## src/rtl/sa_pkg.sv

```systemverilog
// Shared types and helpers for the systolic-array sequencer.
package sa_pkg;

    typedef enum logic [1:0] {
        IDLE  = 2'd0,
        CLEAR = 2'd1,
        RUN   = 2'd2,
        DONE  = 2'd3
    } sa_state_t;

    localparam int ACC_WIDTH = 32;

    // Bits needed to hold any value in 0..max_val (at least one bit).
    function automatic int sa_width(input int max_val);
        return (max_val < 1) ? 1 : $clog2(max_val + 1);
    endfunction

endpackage

```

## src/rtl/sa_skew_gen.sv

```systemverilog
// One lane of the operand feed skew: lane LANE injects k index t-LANE
// while LANE <= t < LANE+kl and the array is enabled.
module sa_skew_gen
    import sa_pkg::*;
#(
    parameter int LANE = 0,
    parameter int KW   = 3,
    parameter int TW   = 4
) (
    input  logic [TW-1:0] t,
    input  logic [KW-1:0] kl,
    input  logic          pe_en,
    output logic          valid,
    output logic [KW-1:0] idx
);

    localparam logic [TW:0] LANE_W = (TW+1)'(LANE);

    logic [TW:0] t_ext;
    logic [TW:0] hi_excl;
    logic [TW:0] diff;

    // One extra bit so LANE+kl cannot wrap for the last lane.
    assign t_ext   = {1'b0, t};
    assign hi_excl = LANE_W + (TW+1)'(kl);
    assign diff    = t_ext - LANE_W;

    assign valid = pe_en && (t_ext >= LANE_W) && (t_ext < hi_excl);
    assign idx   = valid ? diff[KW-1:0] : '0;

endmodule

```

## src/rtl/sa_ctrl.sv

```systemverilog
// Sequencer for an M x K x N systolic array: clear, skewed operand feed, drain, done.
// Optional macro SA_CTRL_PERF_EN adds a saturating stall counter output perf_stall_cnt.
module sa_ctrl
    import sa_pkg::*;
#(
    parameter int M      = 4,
    parameter int K      = 4,
    parameter int N      = 4,
    parameter int PE_LAT = 1,
    parameter int KW     = sa_width(K)
) (
    input  logic            clk,
    input  logic            reset,
    input  logic            start,
    input  logic [KW-1:0]   k_len,
    input  logic            src_ready,
    output logic            busy,
    output logic            pe_clear,
    output logic            pe_en,
    output logic [M-1:0]    a_valid,
    output logic [M*KW-1:0] a_idx,
    output logic [N-1:0]    b_valid,
    output logic [N*KW-1:0] b_idx,
    output logic            c_valid,
    output logic            done,
    output logic            err_klen
`ifdef SA_CTRL_PERF_EN
    ,
    output logic [15:0]     perf_stall_cnt
`endif
);

    localparam int TW    = sa_width(K + M + N - 2 + PE_LAT);
    localparam int T_OFS = M + N - 3 + PE_LAT;
    localparam logic [KW-1:0] K_MAX = KW'(K);

    sa_state_t     state_reg;
    logic [TW-1:0] t_reg;
    logic [KW-1:0] kl_reg;
    logic [TW-1:0] t_last;

    // Last enabled RUN cycle is t == T-1 with T = kl + M + N - 2 + PE_LAT.
    assign t_last = TW'(kl_reg) + TW'(T_OFS);
    assign pe_en  = (state_reg == RUN) && src_ready;

    always_ff @(posedge clk) begin
        if (reset) begin
            state_reg <= IDLE;
            t_reg     <= '0;
            kl_reg    <= '0;
            busy      <= 1'b0;
            pe_clear  <= 1'b0;
            c_valid   <= 1'b0;
            done      <= 1'b0;
            err_klen  <= 1'b0;
        end else begin
            pe_clear <= 1'b0;
            c_valid  <= 1'b0;
            done     <= 1'b0;
            case (state_reg)
                IDLE: begin
                    if (start) begin
                        kl_reg    <= (k_len > K_MAX) ? K_MAX : k_len;
                        if (k_len > K_MAX)
                            err_klen <= 1'b1;
                        state_reg <= CLEAR;
                        pe_clear  <= 1'b1;
                        busy      <= 1'b1;
                    end
                end
                CLEAR: begin
                    t_reg <= '0;
                    if (kl_reg == '0) begin
                        state_reg <= DONE;
                        c_valid   <= 1'b1;
                        done      <= 1'b1;
                    end else begin
                        state_reg <= RUN;
                    end
                end
                RUN: begin
                    if (src_ready) begin
                        t_reg <= t_reg + 1'b1;
                        if (t_reg == t_last) begin
                            state_reg <= DONE;
                            c_valid   <= 1'b1;
                            done      <= 1'b1;
                        end
                    end
                end
                DONE: begin
                    busy      <= 1'b0;
                    state_reg <= IDLE;
                end
                default: state_reg <= IDLE;
            endcase
        end
    end

    genvar gi;
    generate
        for (gi = 0; gi < M; gi++) begin : g_row
            sa_skew_gen #(.LANE(gi), .KW(KW), .TW(TW)) u_row (
                .t     (t_reg),
                .kl    (kl_reg),
                .pe_en (pe_en),
                .valid (a_valid[gi]),
                .idx   (a_idx[gi*KW +: KW])
            );
        end
        for (gi = 0; gi < N; gi++) begin : g_col
            sa_skew_gen #(.LANE(gi), .KW(KW), .TW(TW)) u_col (
                .t     (t_reg),
                .kl    (kl_reg),
                .pe_en (pe_en),
                .valid (b_valid[gi]),
                .idx   (b_idx[gi*KW +: KW])
            );
        end
    endgenerate

`ifdef SA_CTRL_PERF_EN
    // Counts stalled RUN cycles; value survives done until the next clear.
    always_ff @(posedge clk) begin
        if (reset || pe_clear)
            perf_stall_cnt <= '0;
        else if (state_reg == RUN && !src_ready && perf_stall_cnt != 16'hFFFF)
            perf_stall_cnt <= perf_stall_cnt + 16'd1;
    end
`endif

endmodule

```

## config.mk

```make
export PLATFORM = asap7
export DESIGN_NAME = sa_ctrl
export DESIGN_NICKNAME = d
export VERILOG_FILES = /design/src/rtl/sa_pkg.sv /design/src/rtl/sa_skew_gen.sv /design/src/rtl/sa_ctrl.sv
export SDC_FILE = /design/constraint.sdc
export NUM_CORES = 1
export LEC_CHECK = 0
export BUFFER_PORTS_ARGS = -buffer_cell BUFx2_ASAP7_75t_R
export CAP_MARGIN = 30
export CORE_ASPECT_RATIO = 2
export CORE_UTILIZATION = 25
export CORNER = TC
export CTS_BUF_LIST = BUFx4_ASAP7_75t_R
export CTS_CLUSTER_SIZE = 8
export DETAILED_ROUTE_END_ITERATION = 10
export PLACE_DENSITY = 0.45
export SETUP_SLACK_MARGIN = 10.0
export SYNTH_ARGS = -nofsm -noshare
export SYNTH_HDL_FRONTEND = slang
export SYNTH_HIERARCHICAL = 1
export SYNTH_MINIMUM_KEEP_SIZE = 0
export SYNTH_SLANG_ARGS = --single-unit
export TNS_END_PERCENT = 100
```

## constraint.sdc

```tcl
# times in ps, capacitances in fF
create_clock -name clk -period 280 [get_ports clk]
set_input_delay 14 -clock clk [delete_from_list [all_inputs] [get_ports clk]]
set_output_delay 14 -clock clk [all_outputs]
set_load 2 [all_outputs]
```

==> After elaboration in Yosys (flattened, before gate mapping) <==
Cells that the tools add are included.
W data, S select, Z words.
{ "classes": {"add_sub_neg": 8, "magnitude_cmp": 8, "eq_ne": 7, "muxes": 19, "bitwise_logic": 1, "n_reduce_logical": 18} }
{ "ops": {"columns": ["operator", "n"], "rows": [
  ["$mux W3", 5],
  ["$lt A4 B4 Y1", 3],
  ["$add A2 B3 Y4 const A", 2],
  ["$ge A4 B2 Y1 const B", 2],
  ["$logic_and A1 B1 Y1", 8],
  ["$pmux W2 S4", 1],
  ["$pmux W4 S2", 1],
  ["$mux W1", 6],
  ["$mux W2", 3],
  ["$reduce_and A2 Y1", 3],
  ["$reduce_and A3 Y1", 2],
  ["$sub A3 B2 Y3 const B", 2],
  ["$add A1 B3 Y4 const A", 1],
  ["$add A3 B3 Y4 const B", 1],
  ["$add A4 B1 Y4 const B", 1],
  ["$eq A2 B2 Y1 const B", 2],
  ["$eq A4 B4 Y1", 1],
  ["$ge A4 B1 Y1 const B", 1],
  ["$lt A4 B3 Y1", 1],
  ["$mux W4", 1],
  ["$ne A2 B2 Y1 const B", 2],
  ["$pmux W1 S2", 2],
  ["$reduce_bool A2 Y1", 2],
  ["$gt A3 B3 Y1 const B", 1],
  ["7 further kinds", 7]
]} }
{ "totals": {"ff_bits": 13, "input_bits": 7, "output_inout_bits": 38, "word_cells": 68} }

==> Depth between registers and ports, before layout <==
Gate-level depths: netlist of run 1.
{ "logic_depth": {"word_depth": 5, "ltp_mapped": 5, "ltp_nobuf": 5} }

==> Cells and area by module <==
The synthesis of run 1 kept the hierarchy.
{ "modules_own_cells": {"columns": ["module", "instances", "cells_per_inst", "area_per_inst_um2", "seq_area_each_um2"], "rows": [
  ["sa_ctrl", 1, 85, 10.512, 3.791],
  ["sa_skew_gen (g_col[2].u_col ...)", 2, 18, 1.968, 0.000],
  ["sa_skew_gen (g_col[3].u_col ...)", 2, 19, 1.910, 0.000],
  ["sa_skew_gen (g_col[1].u_col ...)", 2, 18, 1.750, 0.000],
  ["sa_skew_gen (g_col[0].u_col ...)", 2, 13, 1.196, 0.000]
]} }

==> Worst setup path after synthesis of run 1 <==
No wires, ideal clock.
{ "synth_timing": {"path_type": "flip-flop to output port", "start": "reg t_reg[1]", "end": "out a_idx[6]", "arrival_ps": 297.4, "required_time_ps": 266.0, "slack_ps": -31.4, "stages_incl_launch_ff": 6, "path_buffers": 0, "cell_sequence": "DFFHQNx1 INVx1 INVx3 AO211x2 AND5x2 AND4x2"} }
{ "synth_via": {"elab_chain_cells": 4, "word_cells_on_any_way": 5, "cone_classes": "order compare: 2; mux: 1; reduce/logical: 2"} }
{ "synth_lines": {"columns": ["item", "line", "text"], "rows": [
  ["from (decl)", "sa_ctrl.sv:38", "logic [TW-1:0] t_reg;"],
  ["from (signal assigned)", "sa_ctrl.sv:83", "t_reg <= t_reg + 1'b1;"],
  ["$ge A4 B2 Y1", "sa_skew_gen.sv:28", "assign valid = pe_en && (t_ext >= LANE_W) && (t_ext < hi_excl);"],
  ["$logic_and A1 B1 Y1", "sa_skew_gen.sv:28", null],
  ["$logic_and A1 B1 Y1 *", "sa_skew_gen.sv:28", null],
  ["$mux W3 *", "sa_skew_gen.sv:29", "assign idx = valid ? diff[KW-1:0] : '0;"],
  ["to (decl)", "sa_ctrl.sv:21", "output logic [M*KW-1:0] a_idx,"]
]} }
Every way passes the cells marked *; elsewhere a longest branch is shown, timed or not.

==> Worst setup path in the final report of run 1 <==
{ "layout_timing": {"start": "reg t_reg[1]", "end": "out b_idx[6]"} }
{ "layout_via": {"elab_chain_cells": 4, "word_cells_on_any_way": 5, "cone_classes": "order compare: 2; mux: 1; reduce/logical: 2"} }
{ "layout_lines": {"columns": ["item", "line", "text"], "rows": [
  ["$ge A4 B2 Y1", "sa_skew_gen.sv:28", null],
  ["$logic_and A1 B1 Y1", "sa_skew_gen.sv:28", null],
  ["$logic_and A1 B1 Y1 *", "sa_skew_gen.sv:28", null],
  ["$mux W3 *", "sa_skew_gen.sv:29", null],
  ["to (decl)", "sa_ctrl.sv:23", "output logic [N*KW-1:0] b_idx,"]
]} }
Marked as above.

==> results of run 1 <==
[layout make-up]
cell class | instances | area (um2) | area share, %
multi-input combinational | 152 | 17.7 | 48.3
timing repair buffer | 95 | 8.92 | 24.3
sequential | 13 | 3.79 | 10.3
tap | 102 | 2.97 | 8.09
inverter | 52 | 2.86 | 7.77
clock buffer | 3 | 0.306 | 0.833
timing repair inverter | 2 | 0.117 | 0.317
clock inverter | 1 | 0.0583 | 0.159
[worst max-delay path: cells and delay by family, from the launching register on]
kind | cells | cell delay (ps)
buffers and inverters | 3 | 69
AND/OR/NAND/NOR | 3 | 97
flip-flops | 1 | 70
[power breakdown]
part / total (mW) / internal, mW / switching (mW)
logic: 0.152 / 0.0699 / 0.0822
registers: 0.0748 / 0.0689 / 0.00585
clock network: 0.0401 / 0.0202 / 0.0199
[Yosys cell counts (all sizes together)]
cell	number
XNOR2	9
OA21	12
INV	52
OAI22	2
AOI22	2
AOI211	2
OAI21	2
AO21	14
OR5	1
XOR2	1
AND2	9
OR3	5
DFFHQN	13
AND5	4
OA221	1
NOR2	15
BUF	4
AND4	8
OA211	13
AND3	11
OR2	4
AOI21	6
AO211	4
OR4	1
AO221	4
AO22	5
NAND2	17
[kinds of logic after synthesis]
group / after synthesis / share of synthesized area, %
AND/OR/NAND/NOR: 75 / 31.3
AO/OA/AOI/OAI: 67 / 34.4
buffers and inverters: 56 / 11.9
flip-flops: 13 / 15.7
XOR/XNOR: 10 / 6.70
[timing repair]
item / 4_1_cts / 5_1_grt
cloned: 2 / 2
endpoints found under the hold margin: 2 / 0
hold buffers: 2 / 0
setup buffers: 16 / 15
setup endpoints to repair: 32 / 32
gates resized for setup: 44 / 23
pin swaps: 5 / 16
[final timing paths]
kind	end	slack, ps	cells after the start	from
worst min register to register	err_klen$_SDFFE_PP0P_	68	2	err_klen$_SDFFE_PP0P_
worst max register to register	done$_SDFF_PP0_	50	6	t_reg[2]$_SDFFE_PP0P_
worst max-delay path	b_idx[6]	-21	6	t_reg[1]$_SDFFE_PP0P_
worst min-delay path	kl_reg[1]$_SDFFE_PP0P_	1	3	k_len[1]
[cell usage in the layout, fill, tap and decap left out, types with 3 or more instances in the layout]
master / synthesis / final
AO22x1: 5 / 3
INVx3: 2 / 8
AO21x1: 13 / 13
OA211x2: 13 / 13
INVx2: 11 / 12
OA21x2: 12 / 12
BUFx3: 2 / 57
DFFHQNx1: 13 / 13
AOI21x1: 6 / 6
INVx4: 0 / 5
AND2x2: 6 / 5
OR3x1: 5 / 5
AND4x2: 6 / 6
NAND2x1: 16 / 16
AND2x4: 3 / 4
BUFx6f: 1 / 16
OR2x2: 4 / 4
AO221x2: 4 / 4
XNOR2x2: 8 / 8
AND3x1: 9 / 9
BUFx4: 0 / 3
NOR2x2: 0 / 3
INVx1: 39 / 30
BUFx2: 1 / 22
NOR2x1: 15 / 12
AO211x2: 4 / 4
[stage by stage]
step / worst slack [ps] / TNS, ps / utilization (%)
global route: -27.8 / -608 / 38.6
detailed placement: 16.3 / 0 / 33.2
CTS: -22.0 / -377 / 36.3
global placement: 18.7 / 0 / 33.2
finish: -20.6 / -384 / 38.6
floorplan: 12.9 / 0 / -
[routing by layer]
metal | global-route usage (%) | up-vias
M1 | - | 952
M2 | 9.13 | 1195
M3 | 13.6 | 70
M4 | 0.918 | 33
M5 | 2.43 | 0
M6 | 0 | 0
M7 | 0 | -
==> impl_metrics.env, run 1 <==
export IMPL_drt_iter0_drc=47
export IMPL_slowest_stage="DFFHQNx1"
export IMPL_finalNetCount=326
export IMPL_drive_gt1_share_pct=61.9
export IMPL_dr_wl_m3_um=388
export IMPL_syn_avg_cell_area_um2=0.109
export IMPL_crit_chain="INVx2 > BUFx6f > OR3x1 > AND5x2 > AND4x2 > BUFx6f"
export IMPL_initial_utilization_pct=25.4
export IMPL_fin_crit_sh_pct=107
export IMPL_syn_num_nets=228
export IMPL_p_leak_nw=46.0
export IMPL_min_period_ps=301
export IMPL_core_rowCount=51
export IMPL_hold_path_class="in2reg"
export IMPL_dp_final_hpwl_um=476
export IMPL_final_area_um2=36.8
export IMPL_gp_congestion=0.506
export IMPL_ios=45
export IMPL_firstDrtPassIters=2
export IMPL_critPathLaunchType="flip-flop"
export IMPL_top_layer="M5"
export IMPL_setup_viol=30
export IMPL_die_area_um2=142
export IMPL_yosysSeqAreaShare_pct=15.7
export IMPL_vias_per_cell=5.36
export IMPL_wl_m4_um=23
export IMPL_track_usage_pct=5.48
export IMPL_slew_headroom_pct=77.1
export IMPL_clk_path_buf_depth=2
export IMPL_worstPathRequired_ps=266
export IMPL_synth_area_um2=24.2
export IMPL_final_hold_viol_count=0
export IMPL_ant_nets=0
export IMPL_cts_sinks=13
export IMPL_antenna_cells=0
export IMPL_m2Wirelength_um=200
export IMPL_io_buffers=44
export IMPL_overflow=0
export IMPL_htreeDepth=1
export IMPL_areaGrowthSynthToFinish_pct=52.2
export IMPL_die_y_um=15.9
export IMPL_fin_skew_ps=2.46
export IMPL_fin_cells=420
export IMPL_placed_cells=379
export IMPL_worstPathArrival_ps=287
export IMPL_synth_top_area_share_pct=15.7
export IMPL_critical_path_class="reg2out"
export IMPL_synthCells=221
export IMPL_clkTransAtPathRegs_ps=19
export IMPL_peakVddDrop_mv=1.43
export IMPL_ys_ff_latch=13
export IMPL_clock_latency_ps=50
export IMPL_rsz0062_at_grt="yes"
export IMPL_crit_path_max_incr_delay_ps=70
export IMPL_crit_path_frequent_cell="BUFx6f"
export IMPL_whs_ps=1.25
export IMPL_fp_dieW_um=8.95
export IMPL_setup_slack_ps=-20.6
export IMPL_placed_area_um2=31.6
export IMPL_ys_types=38
export IMPL_cts_tree="done"
export IMPL_post_drt_wl_per_cell_um=1.53
export IMPL_fill_cells=540
export IMPL_power_mw=0.267
export IMPL_run_status="finished with violations"
export IMPL_violations="negative setup slack"
export IMPL_crit_path_max_fanout=5
export IMPL_cap_violations=0
export IMPL_drcViolationCount=0
export IMPL_grt_pass1_wl_um=980
export IMPL_fmaxAchievable_ghz=3.33
export IMPL_num_vias=2250
export IMPL_worst_pin_slew_ps=73.3
export IMPL_yosysTopAreaCell="DFFHQNx1"
export IMPL_grt_max_degree=17
export IMPL_ys_top_cells_by_area="DFFHQNx1, INVx1, OA211x2, NAND2x1, NOR2x1"
export IMPL_final_max_slew_violation_count=0
export IMPL_power_density_nw_per_um2=7260
export IMPL_numCtsBuffers=3
export IMPL_cts_root_buffer="BUFx4"
export IMPL_grt_pass1_vias=2174
export IMPL_cp_end_kind="output pin"
export IMPL_core_area_um2=95.2
export IMPL_largest_reg_flops=4
export IMPL_yosys_warnings=40
export IMPL_wl_um=641
Power figures use the tool's default switching activity.
==> inputs of run 2 (changes only) <==
--- a/config.mk
+++ b/config.mk
@@ -11,9 +11,9 @@
 export CORE_UTILIZATION = 25
 export CORNER = TC
 export CTS_BUF_LIST = BUFx4_ASAP7_75t_R
+export CTS_CLUSTER_DIAMETER = 10
 export CTS_CLUSTER_SIZE = 8
 export DETAILED_ROUTE_END_ITERATION = 10
-export PLACE_DENSITY = 0.45
 export SETUP_SLACK_MARGIN = 10.0
 export SYNTH_ARGS = -nofsm -noshare
 export SYNTH_HDL_FRONTEND = slang
==> constraint.sdc (replaced) <==
# times in ps, capacitances in fF
create_clock -name clk -period 280 [get_ports clk]
set_input_delay 56 -clock clk [delete_from_list [all_inputs] [get_ports clk]]
set_output_delay 56 -clock clk [all_outputs]
set_load 2 [all_outputs]
==> impl_metrics.env, run 2 (synthesis results as in run 1) <==
export IMPL_grtUsagem3_pct=14.4
export IMPL_power_density_nw_per_um2=7200
export IMPL_pre_cts_ws_ps=-16.4
export IMPL_areaGrowthSynthToFinish_pct=56.5
export IMPL_p_sw_mw=0.110
export IMPL_ios=45
export IMPL_clkTransAtPathRegs_ps=19
export IMPL_cts_sinks=13
export IMPL_clock_latency_ps=49
export IMPL_fin_crit_sh_pct=120
export IMPL_min_period_ps=337
export IMPL_die_area_um2=142
export IMPL_finalNetCount=334
export IMPL_track_usage_pct=5.35
export IMPL_core_rowCount=51
export IMPL_violations="negative setup slack"
export IMPL_cap_violations=0
export IMPL_dp_final_hpwl_um=495
export IMPL_fin_skew_ps=2.09
export IMPL_drcViolationCount=0
export IMPL_htreeDepth=1
export IMPL_worstPathArrival_ps=281
export IMPL_rrSetupSlack_ps=47
export IMPL_hold_path_end="t_reg[2]$_SDFFE_PP0P_"
export IMPL_slew_headroom_pct=76.4
export IMPL_grt_max_degree=16
export IMPL_final_max_slew_violation_count=0
export IMPL_fp_dieW_um=8.95
export IMPL_cts_tree="done"
export IMPL_die_y_um=15.9
export IMPL_wl_m4_um=29
export IMPL_critical_path_class="reg2out"
export IMPL_p_leak_nw=48.3
export IMPL_layout_commonest_cell="BUFx3"
export IMPL_tns_ps=-1597
export IMPL_final_cell_mix="BUFx3, INVx1, BUFx6f"
export IMPL_peakVddDrop_mv=1.40
export IMPL_largest_reg_flops=4
export IMPL_hold_path_class="in2reg"
export IMPL_netSwitchingFraction_pct=40.3
export IMPL_initial_utilization_pct=25.4
export IMPL_antenna_cells=0
export IMPL_cts_root_buffer="BUFx4"
export IMPL_overflow=0
export IMPL_postCtsHoldBufs=0
export IMPL_setup_slack_ps=-57.2
export IMPL_crit_path_max_fanout=4
export IMPL_gp_congestion=0.506
export IMPL_worstPathRequired_ps=224
export IMPL_use_m2_pct=7.79
export IMPL_power_mw=0.272
export IMPL_cp_end_kind="output pin"
export IMPL_r2r_cells=6
export IMPL_min_path_cells=2
export IMPL_critPathLaunchType="flip-flop"
export IMPL_numCtsBuffers=3
export IMPL_core_area_um2=95.2
export IMPL_run_status="finished with violations"
export IMPL_hold_start="reset"
export IMPL_fmaxAchievable_ghz=2.97
export IMPL_whs_ps=21.1
export IMPL_rsz0062_at_grt="yes"
export IMPL_grt_pass1_wl_um=975
export IMPL_m2Wirelength_um=178
export IMPL_grt_pass1_vias=2273
export IMPL_p_int_mw=0.163
export IMPL_final_hold_viol_count=0
export IMPL_rr_endpoint="done$_SDFF_PP0_"
export IMPL_post_drt_wl_per_cell_um=1.46
export IMPL_use_m4_pct=1.12
export IMPL_dr_wl_m3_um=388
export IMPL_drive_gt1_share_pct=62.3
export IMPL_firstDrtPassIters=2
export IMPL_clk_path_buf_depth=2
export IMPL_ant_nets=0
export IMPL_combPwrFrac_pct=57.7
export IMPL_busiest_layer="M3"
export IMPL_p_seq_share_pct=27.9
export IMPL_worst_pin_slew_ps=75.4
export IMPL_io_buffers=44
export IMPL_p_clk_share_pct=14.4
export IMPL_drt_iter0_drc=33
export IMPL_vias_per_cell=5.28
export IMPL_wl_um=623
export IMPL_setup_viol=32
export IMPL_rr_startpoint="t_reg[1]$_SDFFE_PP0P_"
export IMPL_num_vias=2259
==> run 2: cell count changes in the layout (fill, tap and decap cells not counted), sizes merged <==
cell	change
BUF	+7
NOR2	+1
==> run 2: how the worst max path moves through the flow <==
stage,startpoint,end,slack (ps),cells after the start
after CTS,t_reg[1]$_SDFFE_PP0P_,b_idx[6],-59,6
after floorplan,t_reg[1]$_SDFFE_PP0P_,a_idx[6],-10,5
after detailed placement,src_ready,b_idx[6],-16,7
final,t_reg[1]$_SDFFE_PP0P_,b_idx[6],-57,6
after global routing,t_reg[1]$_SDFFE_PP0P_,b_idx[9],-67,7
after global placement,src_ready,b_idx[6],-14,7
==> run 2: power groups by stage <==
stage               sequential [mW]  combinational, mW  clock, mW
global route                 0.0766              0.164     0.0424
CTS                          0.0750              0.153     0.0403
detailed placement           0.0770              0.144          0
finish                       0.0759              0.157     0.0394
global placement             0.0767              0.143          0
floorplan                    0.0787              0.111          0
==> run 2: stage by stage <==
| step | instances | instance area, um2 | util [%] |
|---|---|---|---|
| after detailed placement | 400 | 34.0 | 35.8 |
| after global routing | 428 | 37.8 | 39.7 |
| after CTS | 422 | 36.8 | 38.7 |
| after floorplan | 221 | 24.6 | - |
| after global placement | 400 | 34.0 | 35.8 |
| final | 428 | 37.8 | 39.7 |
==> run 2: area by class of cell <==
cell class	instances	area, um2
sequential	13	3.81
clock inverter	1	0.0583
timing repair inverter	2	0.102
fill	512	57.4
timing repair buffer	102	9.81
inverter	52	2.77
tap	102	2.97
multi-input combinational	153	18.0
clock buffer	3	0.306
==> run 2: repair_timing <==
action | CTS | global route
gates cloned | 2 | 1
gates resized for setup | 41 | 12
setup endpoints to repair | 33 | 33
pin swaps | 14 | 7
setup buffers | 16 | 5
==> run 2: layer usage <==
layer | share of wire (%) | up-vias
M4 | 4.7 | 30
M6 | 0 | 0
M3 | 62 | 75
M7 | 0 | -
M5 | 4.2 | 0
M2 | 29 | 1185
M1 | - | 969
==> run 2: worst max-delay path: stages, from the launching register on <==
cell and delay (ps):
DFFHQNx1 72, INVx2 25, INVx3 14, AO21x1 21
AND5x2 45, AND4x2 35, BUFx3 19
==> inputs of run 3 (changes only) <==
==> constraint.sdc (replaced) <==
# times in ps, capacitances in fF
create_clock -name clk -period 340 [get_ports clk]
set_input_delay 68 -clock clk [delete_from_list [all_inputs] [get_ports clk]]
set_output_delay 68 -clock clk [all_outputs]
set_load 2 [all_outputs]
==> impl_metrics.env, run 3 (synthesis results as in run 1) <==
export IMPL_run_status="finished with violations"
export IMPL_violations="negative setup slack"
export IMPL_grt_max_degree=20
export IMPL_largest_reg_flops=4
export IMPL_post_drt_wl_per_cell_um=1.40
export IMPL_power_mw=0.221
export IMPL_setup_slack_ps=-14.2
export IMPL_overflow=0
export IMPL_grt_pass1_wl_um=945
export IMPL_m2Wirelength_um=178
export IMPL_die_y_um=15.9
export IMPL_drt_iter0_drc=36
export IMPL_dp_final_hpwl_um=458
export IMPL_cp_end_kind="output pin"
export IMPL_use_m4_pct=1.15
export IMPL_fin_skew_ps=2.25
export IMPL_worstPathArrival_ps=286
export IMPL_rrSetupSlack_ps=121
export IMPL_hold_start="reset"
export IMPL_busiest_layer="M3"
export IMPL_hold_path_class="in2reg"
export IMPL_cts_sinks=13
export IMPL_critPathLaunchType="flip-flop"
export IMPL_die_area_um2=142
export IMPL_crit_path_max_fanout=5
export IMPL_final_cell_mix="BUFx3, INVx1, BUFx6f"
export IMPL_finalNetCount=320
export IMPL_gp_congestion=0.491
export IMPL_clk_path_buf_depth=2
export IMPL_grtUsagem3_pct=13.1
export IMPL_io_buffers=44
export IMPL_use_m2_pct=8.23
export IMPL_peakVddDrop_mv=1.49
export IMPL_rsz0062_at_grt="yes"
export IMPL_ios=45
export IMPL_areaGrowthSynthToFinish_pct=51.7
export IMPL_initial_utilization_pct=25.4
export IMPL_clkTransAtPathRegs_ps=18
export IMPL_worstPathRequired_ps=272
export IMPL_postCtsHoldBufs=0
export IMPL_critPathLaunch="t_reg[1]$_SDFFE_PP0P_"
export IMPL_antenna_cells=0
export IMPL_core_rowCount=51
export IMPL_crit_path_max_incr_delay_ps=70
export IMPL_crit_chain="INVx3 > BUFx6f > AND2x4 > AO21x1 > AO221x2 > NOR2x1 > BUFx3"
export IMPL_ant_nets=0
export IMPL_track_usage_pct=5.13
export IMPL_rr_startpoint="t_reg[1]$_SDFFE_PP0P_"
export IMPL_p_leak_nw=46.0
export IMPL_layout_commonest_cell="BUFx3"
export IMPL_numCtsBuffers=3
export IMPL_final_hold_viol_count=0
export IMPL_drcViolationCount=0
export IMPL_core_area_um2=95.2
export IMPL_critical_path_class="reg2out"
export IMPL_wl_um=580
export IMPL_clock_latency_ps=49
export IMPL_final_util_pct=38.5
export IMPL_slew_headroom_pct=77.2
export IMPL_drive_gt1_share_pct=60.6
export IMPL_firstDrtPassIters=3
export IMPL_power_density_nw_per_um2=6040
export IMPL_cap_violations=0
export IMPL_grt_pass1_vias=2165
export IMPL_fp_dieW_um=8.95
export IMPL_min_period_ps=354
export IMPL_num_vias=2222
export IMPL_htreeDepth=1
export IMPL_worst_pin_slew_ps=72.9
export IMPL_slowest_stage="DFFHQNx1"
export IMPL_wl_m4_um=28
export IMPL_fin_crit_sh_pct=104
export IMPL_cts_tree="done"
export IMPL_vias_per_cell=5.37
export IMPL_dr_wl_m3_um=347
export IMPL_final_max_slew_violation_count=0
export IMPL_setup_viol=27
export IMPL_cts_root_buffer="BUFx4"
export IMPL_fmaxAchievable_ghz=2.82
==> run 3: cell count changes in the layout (fill, tap and decap cells not counted), moves of 2 or more <==
cell	change
INVx2	-2
NAND2x2	+2
BUFx2	-3
INVx3	+3
NAND2x1	-2
BUFx3	-11
==> run 3: timing repair <==
action,CTS,global route
pin swaps,21,11
endpoints found under the hold margin,0,0
resized for setup,50,13
gates cloned,1,0
setup endpoints to repair,32,32
setup buffers,26,1
==> run 3: path summary, 6_finish.rpt <==
check,end,cells after the start
min reg2reg,err_klen$_SDFFE_PP0P_,2
max,a_idx[11],7
min,t_reg[1]$_SDFFE_PP0P_,2
max reg2reg,done$_SDFF_PP0_,6
==> run 3: area by class of cell <==
type                       instances  area [um2]
clock inverter                     1      0.0583
timing repair buffer              90        8.89
tap                              102        2.97
inverter                          52        2.73
timing repair inverter             1      0.0583
sequential                        13        3.79
multi-input combinational        152        17.8
clock buffer                       3       0.306
fill                             518        58.5
==> run 3: critical path: cells and delay by family (launching register included) <==
family / cells / cell delay, ps
flops: 1 / 70
buf+inv: 3 / 69
compound gates: 2 / 64
simple gates: 2 / 33
==> run 3: where the power goes <==
| part | switching (mW) | internal (mW) | total, mW |
|---|---|---|---|
| logic | 0.0673 | 0.0604 | 0.128 |
| clock network | 0.0157 | 0.0166 | 0.0323 |
| registers | 0.00442 | 0.0567 | 0.0612 |
==> run 3: stage by stage <==
stage               setup slack, ps  hold slack (ps)  setup TNS, ps  cells  area, um2
floorplan                      14.3             62.7              0    221       24.2
global placement               18.0             68.2              0    382       31.8
detailed placement             16.7             68.7              0    382       31.8
CTS                           -16.1             31.2           -244    413       35.9
global route                  -23.3             30.9           -467    414       36.7
finish                        -14.2             31.2           -219    414       36.7
==> run 3: metal layers <==
metal | share of wire (%) | vias up
M2 | 31 | 1174
M7 | 0 | -
M1 | - | 941
M6 | 0 | 0
M5 | 4.5 | 0
M3 | 60 | 79
M4 | 4.8 | 28
